<file path="config.mk">
export PLATFORM = ihp-sg13g2
export DESIGN_NAME = prewish_dip_loader
export DESIGN_NICKNAME = d
export VERILOG_FILES = /design/src/rtl/prewish_dip_loader_pkg.sv /design/src/rtl/prewish_dip_loader_debounce.sv /design/src/rtl/prewish_dip_loader.sv
export SDC_FILE = /design/constraint.sdc
export NUM_CORES = 1
export LEC_CHECK = 0
export BUFFER_PORTS_ARGS = -buffer_cell sg13g2_buf_4
export CAP_MARGIN = 0
export CORE_MARGIN = 30
export CORE_UTILIZATION = 55
export CTS_BUF_LIST = sg13g2_buf_16
export DETAILED_ROUTE_END_ITERATION = 8
export GPL_TIMING_DRIVEN = 0
export PLACE_DENSITY = 0.9
export SLEW_MARGIN = 20
export SYNTH_ARGS = -nofsm -noshare
export SYNTH_HDL_FRONTEND = slang
export SYNTH_HIERARCHICAL = 1
export SYNTH_SLANG_ARGS = --single-unit
</file>
<file path="constraint.sdc">
create_clock -name CLK_I -period 1.65 [get_ports CLK_I]
set_clock_uncertainty 0.15 [all_clocks]
set_input_delay 0.2475 -clock CLK_I [delete_from_list [all_inputs] [get_ports CLK_I]]
set_output_delay 0.2475 -clock CLK_I [all_outputs]
set_load 0.005 [all_outputs]
</file>
<file path="src/rtl/prewish_dip_loader_pkg.sv">
// prewish_dip_loader_pkg: shared FSM encodings, default debounce width and pin polarity helper.
package prewish_dip_loader_pkg;
    localparam logic [1:0] IDLE    = 2'b00;
    localparam logic [1:0] PRESSED = 2'b01;
    localparam logic [1:0] EMIT    = 2'b10;
    localparam int DEFAULT_DEBOUNCE_BITS = 16;
    function automatic logic [7:0] normalize(input logic [7:0] pins, input bit active_low);
        return active_low ? ~pins : pins;
    endfunction
endpackage

</file>
<file path="src/rtl/prewish_dip_loader_debounce.sv">
// prewish_debounce: 2-flop synchronizer plus run-length debouncer; o_level is 1 while pressed.
module prewish_debounce import prewish_dip_loader_pkg::*; #(
    parameter int DEBOUNCE_BITS = DEFAULT_DEBOUNCE_BITS,
    parameter bit ACTIVE_LOW    = 1'b1
) (
    input  logic CLK_I,
    input  logic RST_I,
    input  logic i_raw,
    output logic o_level
);
    logic s1, s2, sync;
    logic [DEBOUNCE_BITS-1:0] cnt;
    assign sync = s2 ^ ACTIVE_LOW;
    // a flip needs 2^DEBOUNCE_BITS consecutive samples that disagree with o_level
    always_ff @(posedge CLK_I or negedge RST_I) begin
        if (!RST_I) begin
            s1      <= ACTIVE_LOW;
            s2      <= ACTIVE_LOW;
            cnt     <= '0;
            o_level <= 1'b0;
        end else begin
            s1 <= i_raw;
            s2 <= s1;
            if (sync == o_level) begin
                cnt <= '0;
            end else if (&cnt) begin
                o_level <= sync;
                cnt     <= '0;
            end else begin
                cnt <= cnt + 1'b1;
            end
        end
    end
endmodule

</file>
<file path="src/rtl/prewish_dip_loader.sv">
// prewish_dip_loader: snapshots the DIP bank on each debounced LOAD release and emits it with a one-cycle strobe.
module prewish_dip_loader import prewish_dip_loader_pkg::*; #(
    parameter int DEBOUNCE_BITS  = DEFAULT_DEBOUNCE_BITS,
    parameter bit DIP_ACTIVE_LOW = 1'b1,
    parameter bit BTN_ACTIVE_LOW = 1'b1
) (
    input  logic       CLK_I,
    input  logic       RST_I,
    input  logic [7:0] i_dip,
    input  logic       i_load_btn,
    output logic       STB_O,
    output logic [7:0] DAT_O,
    output logic       o_alive
);
    logic [7:0] dip_s1, dip_s2;
    logic [1:0] state;
    logic       level;
    prewish_debounce #(.DEBOUNCE_BITS(DEBOUNCE_BITS), .ACTIVE_LOW(BTN_ACTIVE_LOW)) u_btn (
        .CLK_I(CLK_I), .RST_I(RST_I), .i_raw(i_load_btn), .o_level(level)
    );
    assign o_alive = level;
    // STB_O is registered off EMIT, so it is high the cycle after EMIT
    always_ff @(posedge CLK_I or negedge RST_I) begin
        if (!RST_I) begin
            dip_s1 <= {8{DIP_ACTIVE_LOW}};
            dip_s2 <= {8{DIP_ACTIVE_LOW}};
            state  <= IDLE;
            STB_O  <= 1'b0;
            DAT_O  <= 8'h00;
        end else begin
            dip_s1 <= i_dip;
            dip_s2 <= dip_s1;
            STB_O  <= state == EMIT;
            state  <= state == IDLE    ? (level ? PRESSED : IDLE) :
                      state == PRESSED ? (level ? PRESSED : EMIT) : IDLE;
            if (state == PRESSED && !level)
                DAT_O <= normalize(dip_s2, DIP_ACTIVE_LOW);
        end
    end
endmodule

</file>
<file path="ihp-sg13g2_excerpts/config.mk">
# Excerpt of ihp-sg13g2/config.mk
# The design's config.mk overrides what is set with ?=.
export DONT_USE_CELLS += \
sg13g2_lgcp_1 \
sg13g2_sighold \
sg13g2_slgcp_1 \
sg13g2_dfrbp_2
export IO_PLACER_V ?= Metal2
export IO_PLACER_H ?= Metal3
export MIN_ROUTING_LAYER    ?= Metal2
export MAX_ROUTING_LAYER    ?= Metal5
</file>
<file path="ihp-sg13g2_excerpts/tech.lef">
# Excerpt of ihp-sg13g2/lef/sg13g2_tech.lef
LAYER Metal2
  TYPE ROUTING ;
  DIRECTION VERTICAL ;
  PITCH 0.48 ;
  WIDTH 0.20 ;
END Metal2
LAYER Metal3
  TYPE ROUTING ;
  DIRECTION HORIZONTAL ;
  PITCH 0.42 ;
  WIDTH 0.20 ;
END Metal3
LAYER Metal4
  TYPE ROUTING ;
  DIRECTION VERTICAL ;
  PITCH 0.48 ;
  WIDTH 0.20 ;
END Metal4
LAYER Metal5
  TYPE ROUTING ;
  DIRECTION HORIZONTAL ;
  PITCH 0.42 ;
  WIDTH 0.20 ;
END Metal5
# Excerpt of ihp-sg13g2/lef/sg13g2_stdcell.lef
SITE CoreSite
  CLASS CORE ;
  SIZE 0.48 BY 3.78 ;
END CoreSite
</file>
<file path="ihp-sg13g2_excerpts/setRC.tcl">
# Excerpt of ihp-sg13g2/setRC.tcl
# kohm/um and pF/um, for estimates until the routed wires are extracted.
set_layer_rc -layer Metal2 -resistance 2.53519E-03 -capacitance 1.69121E-04
set_layer_rc -layer Metal3 -resistance 1.54329E-03 -capacitance 1.82832E-04
set_layer_rc -layer Metal4 -resistance 6.31424E-04 -capacitance 1.66454E-04
set_layer_rc -layer Metal5 -resistance 6.84051E-04 -capacitance 8.57431E-05
set_wire_rc -signal -resistance 2.07259E-03 -capacitance 1.73072E-04
set_wire_rc -clock -resistance 2.48603E-03 -capacitance 1.44812E-04
</file>
<file path="ihp-sg13g2_excerpts/cells.lib">
/* Parts of the Liberty data used for synthesis and timing (excerpt, values as in the source).
   Cells: for some kinds of gate, the type with the most instances after synthesis. It also covers
   part of the worst setup path after synthesis. Delay tables are given for some arcs of that path,
   cut to the rows and columns near its slews and loads. Of an arc's conditions, only those that set
   its delay on the path are kept. The other tables are samples, cut to their first index points.
   Other cells, attributes and tables are omitted. */
/* ihp-sg13g2/lib/sg13g2_stdcell_typ_1p20V_25C.lib */
library (sg13g2_stdcell_typ_1p20V_25C) {
  delay_model : table_lookup;
  capacitive_load_unit (1,pf);
  leakage_power_unit : "1pW";
  time_unit : "1ns";
  voltage_unit : "1V";
  nom_temperature : 25;
  nom_voltage : 1.2;
  operating_conditions (sg13g2_stdcell_typ_1p20V_25C) {
    process : 1;
    temperature : 25;
    voltage : 1.2;
  }
  power_lut_template (POWER_7x7ds1) {
    variable_1 : input_transition_time;
    variable_2 : total_output_net_capacitance;
  }
  lu_table_template (TIMING_DELAY_7x7ds1) {
    variable_1 : input_net_transition;
    variable_2 : total_output_net_capacitance;
  }
  power_lut_template (passive_POWER_7x1ds1) {
    variable_1 : input_transition_time;
  }
  cell (sg13g2_buf_4) {
    area : 14.5152;
    pin (X) {
      direction : "output";
      function : "A";
      max_capacitance : 1.2;
      timing () {
        related_pin : "A";
        timing_sense : positive_unate;
        timing_type : combinational;
        cell_fall (TIMING_DELAY_7x7ds1) {
          index_1 ("0.0186, 0.0966");
          index_2 ("0.001, 0.0936");
          values ( \
            "0.0624446, 0.126646", \
            "0.0998451, 0.165055" \
          );
        }
      }
    }
    pin (A) {
      direction : "input";
      capacitance : 0.00370215;
      rise_capacitance : 0.0038592;
      fall_capacitance : 0.00354511;
    }
  }
  cell (sg13g2_dfrbpq_1) {
    area : 48.9888;
    cell_leakage_power : 510.516;
    pin (Q) {
      direction : "output";
      function : "IQ";
      max_capacitance : 0.3;
      timing () {
        related_pin : "CLK";
        timing_sense : non_unate;
        timing_type : rising_edge;
        cell_rise (TIMING_DELAY_7x7ds1) {
          index_1 ("0.0186, 0.0966");
          index_2 ("0.001, 0.0234");
          values ( \
            "0.156312, 0.221556", \
            "0.193883, 0.259702" \
          );
        }
      }
    }
    pin (CLK) {
      direction : "input";
      capacitance : 0.00276968;
      rise_capacitance : 0.00296935;
      fall_capacitance : 0.00253673;
      internal_power () {
        rise_power (passive_POWER_7x1ds1) {
          index_1 ("0.0186, 0.0966");
          values ( \
            "0.0110468, 0.0106605" \
          );
        }
      }
    }
    pin (D) {
      direction : "input";
      capacitance : 0.00141962;
      rise_capacitance : 0.00140953;
      fall_capacitance : 0.00142972;
    }
    pin (RESET_B) {
      direction : "input";
      capacitance : 0.00508666;
      rise_capacitance : 0.00509659;
      fall_capacitance : 0.00507838;
    }
    ff (IQ,IQN) {
      clear : "RESET_B'";
      clocked_on : "CLK";
      next_state : "D";
    }
  }
  cell (sg13g2_inv_1) {
    area : 5.4432;
    cell_leakage_power : 63.0032;
    pin (Y) {
      direction : "output";
      function : "!(A)";
      max_capacitance : 0.3;
    }
    pin (A) {
      direction : "input";
      capacitance : 0.00286745;
      rise_capacitance : 0.0029192;
      fall_capacitance : 0.00281571;
    }
  }
  cell (sg13g2_mux2_1) {
    area : 18.144;
    pin (X) {
      direction : "output";
      function : "(!S*A0)+(S*A1)";
      max_capacitance : 0.3;
      timing () {
        related_pin : "S";
        timing_sense : negative_unate;
        timing_type : combinational;
        when : "(A0 * !A1)";
        cell_rise (TIMING_DELAY_7x7ds1) {
          index_1 ("0.0186, 0.0966");
          index_2 ("0.001, 0.0234, 0.039");
          values ( \
            "0.115562, 0.184804, 0.228487", \
            "0.148863, 0.218209, 0.261906" \
          );
        }
      }
    }
    pin (A0) {
      direction : "input";
      capacitance : 0.00278055;
      rise_capacitance : 0.00282301;
      fall_capacitance : 0.00273808;
    }
    pin (A1) {
      direction : "input";
      capacitance : 0.00288461;
      rise_capacitance : 0.0029269;
      fall_capacitance : 0.00284232;
    }
    pin (S) {
      direction : "input";
      capacitance : 0.00505031;
      rise_capacitance : 0.00509659;
      fall_capacitance : 0.00500403;
    }
  }
  cell (sg13g2_nand4_1) {
    area : 10.8864;
    pin (Y) {
      direction : "output";
      function : "!(A*B*C*D)";
      max_capacitance : 0.3;
      timing () {
        related_pin : "B";
        timing_sense : negative_unate;
        timing_type : combinational;
        cell_fall (TIMING_DELAY_7x7ds1) {
          index_1 ("0.0186, 0.0966, 0.174");
          index_2 ("0.001, 0.0234");
          values ( \
            "0.0712232, 0.249198", \
            "0.0971045, 0.281225", \
            "0.115536, 0.311595" \
          );
        }
      }
    }
    pin (A) {
      direction : "input";
      capacitance : 0.00287103;
      rise_capacitance : 0.00290247;
      fall_capacitance : 0.00283958;
    }
    pin (B) {
      direction : "input";
      capacitance : 0.00301034;
      rise_capacitance : 0.00310698;
      fall_capacitance : 0.00291369;
    }
    pin (C) {
      direction : "input";
      capacitance : 0.00302907;
      rise_capacitance : 0.00313842;
      fall_capacitance : 0.00291972;
    }
    pin (D) {
      direction : "input";
      capacitance : 0.00299934;
      rise_capacitance : 0.00312127;
      fall_capacitance : 0.00287742;
    }
  }
  cell (sg13g2_nor2_1) {
    area : 7.2576;
    cell_leakage_power : 82.9235;
    pin (Y) {
      direction : "output";
      function : "!(A+B)";
      max_capacitance : 0.3;
    }
    pin (A) {
      direction : "input";
      capacitance : 0.00304068;
      rise_capacitance : 0.00301218;
      fall_capacitance : 0.00306918;
    }
    pin (B) {
      direction : "input";
      capacitance : 0.00291906;
      rise_capacitance : 0.00299277;
      fall_capacitance : 0.00284534;
    }
  }
  cell (sg13g2_xnor2_1) {
    area : 14.5152;
    cell_leakage_power : 194.767;
    pin (Y) {
      direction : "output";
      function : "!(A^B)";
      max_capacitance : 0.3;
      internal_power () {
        related_pin : "B";
        rise_power (POWER_7x7ds1) {
          index_1 ("0.0186, 0.0966, 0.174");
          index_2 ("0.001, 0.0234");
          values ( \
            "0.00795466, 0.0079216", \
            "0.00761747, 0.00777512", \
            "0.00762305, 0.00778906" \
          );
        }
      }
    }
    pin (A) {
      direction : "input";
      capacitance : 0.00562179;
      rise_capacitance : 0.00565498;
      fall_capacitance : 0.0055886;
    }
    pin (B) {
      direction : "input";
      capacitance : 0.00508831;
      rise_capacitance : 0.00510961;
      fall_capacitance : 0.00506701;
    }
  }
}
</file>
* After elaboration in Yosys (flattened, before gate mapping) *
Index checks and enable logic that the tools add are counted.

word-level totals
  input bits = 11
  bits in registers = 46
  word-level logic and storage cells = 27
  output and inout bits = 10

operators by class
  muxes and demuxes = 6
  add/subtract/negate cells = 1
  bitwise gates (word level) = 3
  eq/ne operators = 3
  reduce and logical (&&, ||, !) cells = 5

operators by type and width
  operator               count
  $mux 16                2
  $reduce_and 17->1      1
  $add 16x1->16 const B  1
  $reduce_and 16->1      1
  $not 8->8              1
  $mux 2                 3
  $eq 2x1->1 const B     1
  $eq 2x2->1 const B     1
  $logic_not 2->1        1
  $not 1->1              2
  $eq 1x1->1             1
  $logic_and 1x1->1      1
  $logic_not 1->1        1
  $mux 1                 1

* Depth between registers and ports, before layout *
  depth in word-level cells = 4
  depth in mapped cells = 5
  depth with buffers taken out = 4

* Hierarchy *
The synthesis kept the hierarchy.

modules (own cells, without submodules)
  module              area an instance (um2)  cells each  seq. area each (um2)  times used
  prewish_dip_loader  1576.7                  48          1322.7                1
  prewish_debounce    1562.2                  80          930.8                 1

* Least setup slack after synthesis *
Ideal clock, no wire load.

  path kind = reg-to-reg
  start point = reg u_btn.cnt[1]
  end point = reg u_btn.o_level
  cell stages (with the launch flop) = 6
  arrival = 0.866 ns
  slack = 0.515 ns
  data required time = 1.381 ns
  path buffers = 1
  setup time = 0.119 ns
  clock period less this slack = 1.135 ns
  path through = dfrbpq_1 nand4_1 buf_4 nor4_2 nand3_1 mux2_1

on the way
  longest elaborated chain between the ends = 1

ends and longest elaborated chain
  what                                line                               text
  start, declared                     prewish_dip_loader_debounce.sv:12  logic [DEBOUNCE_BITS-1:0] cnt;
  start signal, assigned              prewish_dip_loader_debounce.sv:30  cnt <= cnt + 1'b1;
  $reduce_and 17->1 (no source line)  --
  end signal, assigned                prewish_dip_loader_debounce.sv:27  o_level <= sync;
  end, declared                       prewish_dip_loader_debounce.sv:9   output logic o_level

Every way passes these cells.
A chain may end at the register's enable or synchronous reset.

* Worst setup path after layout *
  start point = reg u_btn.cnt[0]
  end point = reg u_btn.o_level

Same word-level chain as after synthesis.

* The excerpt's cells in the synthesized netlist *
instances and area
  cell type                      count  area (um2)
  dfrbpq_1                       46     2253.5
  nor2_1                         18     130.6
  xnor2_1                        11     159.7
  inv_1                          11     59.9
  mux2_1                         10     181.4
  nand4_1                        3      32.7
  buf_4                          1      14.5
  types not in the excerpt (12)  28     306.6
  total                          128    3138.9

* Slew, load and delay along the worst setup path after synthesis *
Ideal clock, no wire load.

start of the path
  path kind = reg-to-reg
  clock arrival at the launching flip-flop = 0.0000 ns

arcs
  cell type  arc       edge in and out  input slew (ns)  fanout  load (pF)  cell delay (ns)
  dfrbpq_1   CLK to Q  rise to rise     0.0000           5       0.0170     0.1937
  nand4_1    B to Y    rise to fall     0.0784           1       0.0036     0.1118
  buf_4      A to X    fall to fall     0.0869           8       0.0271     0.1136
  nor4_2     A to Y    fall to rise     0.0374           3       0.0113     0.1792
  nand3_1    C to Y    rise to fall     0.1705           1       0.0050     0.1259
  mux2_1     S to X    fall to rise     0.0771           1       0.0014     0.1418

at the end point
  arrival = 0.8661 ns
  data required time = 1.3813 ns
  slack = 0.5153 ns

==> results.txt <==
Mapped Avg Cell Area - 24.5 µm²
Setup crit start - u_btn/cnt[0]
initial antenna violation count - 0
minimum clock period after layout - 1.29 ns
Leak - 128 nW
syn nets - 139
share of cells above drive strength 1 - 20.2%
CTS resizes - 0
Max-Cap Viols - 0
Synth top area share - 71.8%
global route overflow - 0
Port-buffer cells - 20
number of tapcells - 0
largest cells by area after synthesis - dfrbpq_1, mux2_1, xnor2_1
max-fanout violation count - 0
final critical-path setup slack - 0.356 ns
Clock Tree Buf Depth - 2
Mapped Cells - 128
Metal4 WL - 22 µm
Post-DP Area - 3490 µm²
count leader, synth - dfrbpq_1
CTS buffer count - 9
Die W - 136 µm
synthesis warning total - 4
arrival time worst endpoint - 1.19 ns
worst skew pair latency - 0.16 ns
effective utilization at floorplan - 58.4%
DP Wirelength - 3.17 mm
clock transition at the registers of the reported paths - 0.02 ns
DR DRC count - 0
DP Worst Slack - 0.365 ns
outcome - complete, no violations
Distinct cells, synth - 19
Metal2 wire length - 2.72 mm
Die Ht - 136 µm
post-route antenna net violation count - 0
PwrDens - 687 nW/µm²
vias in the first global route - 1027
Initial DRC Count - 78
largest net degree at the start of global routing - 9
mean routed wirelength per cell - 26.3 µm
post-synthesis sequential area ratio - 71.8%
# fillers - 196
Sink Count - 46
CTS tree - done
highest clock rate - 0.773 GHz
first-pass GRT wire length - 7.08 mm
actual slew at the worst max-slew pin - 0.295 ns
Via Count - 989
post-CTS setup buffers - 0
H-tree depth - 3
Critical Path RT - 1.54 ns
Nets - 179
Worst Hold Class - reg -> reg
final WL - 4.42 mm
Placeable Area - 5380 µm²
Final setup viols - 0
Slew Limit Fails - 0
reg-to-reg startpoint - u_btn/cnt[0]
Worst VDD drop - 3160 µV
Fin Setup TNS - 0 ns
Rel. slew slack - 88.2%
die area - 18400 µm²
row count - 19
dominant cell type by area after synthesis - dfrbpq_1
synth cell count leaders - dfrbpq_1, nor2_1, inv_1, xnor2_1, mux2_1
nature of the critical path endpoint - flop
RSZ-0062 raised after global routing - false
Inserted Diodes - 0
hold path start - dip_s1[6]
total global-route track usage - 3.58%
CP Class - reg -> reg
Hold-fix buffers, CTS - 0
CP Launch Type - flop
Synth Register Bits - 46
CP max FO - 8
vias per cell - 5.89
final instance area - 3910 µm²
Final Hold Viols - 0
WL Metal3 - 1.68 mm
I/O pins - 21
area grow syn2layout - 24.7%
placer congestion estimate - 0.486
Post-synth top flop - dfrbpq_1
Pre-antenna DRT Iters - 4
Tcrit/Tclk final - 78.4%
clock root buffer - buf_16
top sig layer - Metal4
Synth Cell Area - 3140 µm²
-- area by class of cell --
type	instances	area, µm²	share of cell area, %
plain buffers	3	45.4	1.16
clock buffers	9	408	10.4
clock inverters	2	10.9	0.278
inverters	12	67.1	1.72
multi-input cells	67	773	19.7
flip-flops and latches	46	2250	57.6
repair buffers	29	356	9.09
-- kinds of logic after synthesis --
logic type             Yosys count  synth area share (%)
XOR/XNOR                        15                  6.94
buffers and inverters           15                  3.58
flip-flops                      46                  71.8
multiplexers                    10                  5.78
AND/OR/NAND/NOR                 42                  11.9
-- metal layers --
| layer | vias up | GRT usage, % |
|---|---|---|
| Metal5 | - | 0 |
| Metal4 | 0 | 0 |
| Metal3 | 6 | 5.01 |
| Metal2 | 448 | 9.87 |
| Metal1 | 535 | - |
-- metrics by stage --
stage | power [mW] | hold slack [ns] | instances | util, %
floorplan | 1.55 | 0.0336 | 128 | -
global route | 2.75 | 0.0399 | 168 | 72.8
finish | 2.69 | 0.0391 | 168 | 72.8
CTS | 2.70 | 0.0346 | 168 | 72.8
global placement | 1.58 | 0.0338 | 148 | 63.8
detailed placement | 1.58 | 0.0342 | 157 | 65.0
-- cell usage in the layout (no fill, tap or decap) --
master    synthesis  routed
inv_1            11      13
dfrbpq_1         46      46
nand2_1           5       5
nor3_2            1       1
buf_1             1      10
xor2_1            4       4
nor4_2            1       1
nor2b_1           3       3
nor4_1            2       2
xnor2_1          11      11
mux2_1           10      10
buf_16            0       9
buf_8             1       1
and4_1            1       1
nand3_1           5       5
inv_2             1       1
nor3_1            3       3
buf_4             1      21
nand4_1           3       3
nor2_1           18      18
-- flip-flops by register name, summed over array words and instances, names as in the netlist --
register and cells:
u_btn/o_level 1, state 2, dip_s1 8, u_btn/cnt 16, u_btn/s1 1, STB_O 1
dip_s2 8, DAT_O 8, u_btn/s2 1
-- worst max-delay path, cell delays in order, from the launching register on --
cell and delay (ns):
dfrbpq_1 0.24, nand4_1 0.15, buf_4 0.14, nor4_2 0.21
nand3_1 0.14, mux2_1 0.15
-- final timing paths --
check                           endpoint  slack (ns)  depth (start not counted)
setup / recovery           u_btn/o_level        0.36                          5
hold / removal                 dip_s2[6]        0.04                          0
setup reg to reg           u_btn/o_level        0.36                          5
hold reg to reg                dip_s2[6]        0.04                          0
max in group asynchronous      dip_s1[3]        0.55                          4
min in group asynchronous      dip_s2[5]        0.49                          3
-- power by group --
group          internal (mW)  switching (mW)
Sequential              1.52         0.00848
Clock                  0.795           0.320
Combinational         0.0185          0.0233
Total                   2.34           0.351
Note: power is estimated with default switching activity, not from simulation.
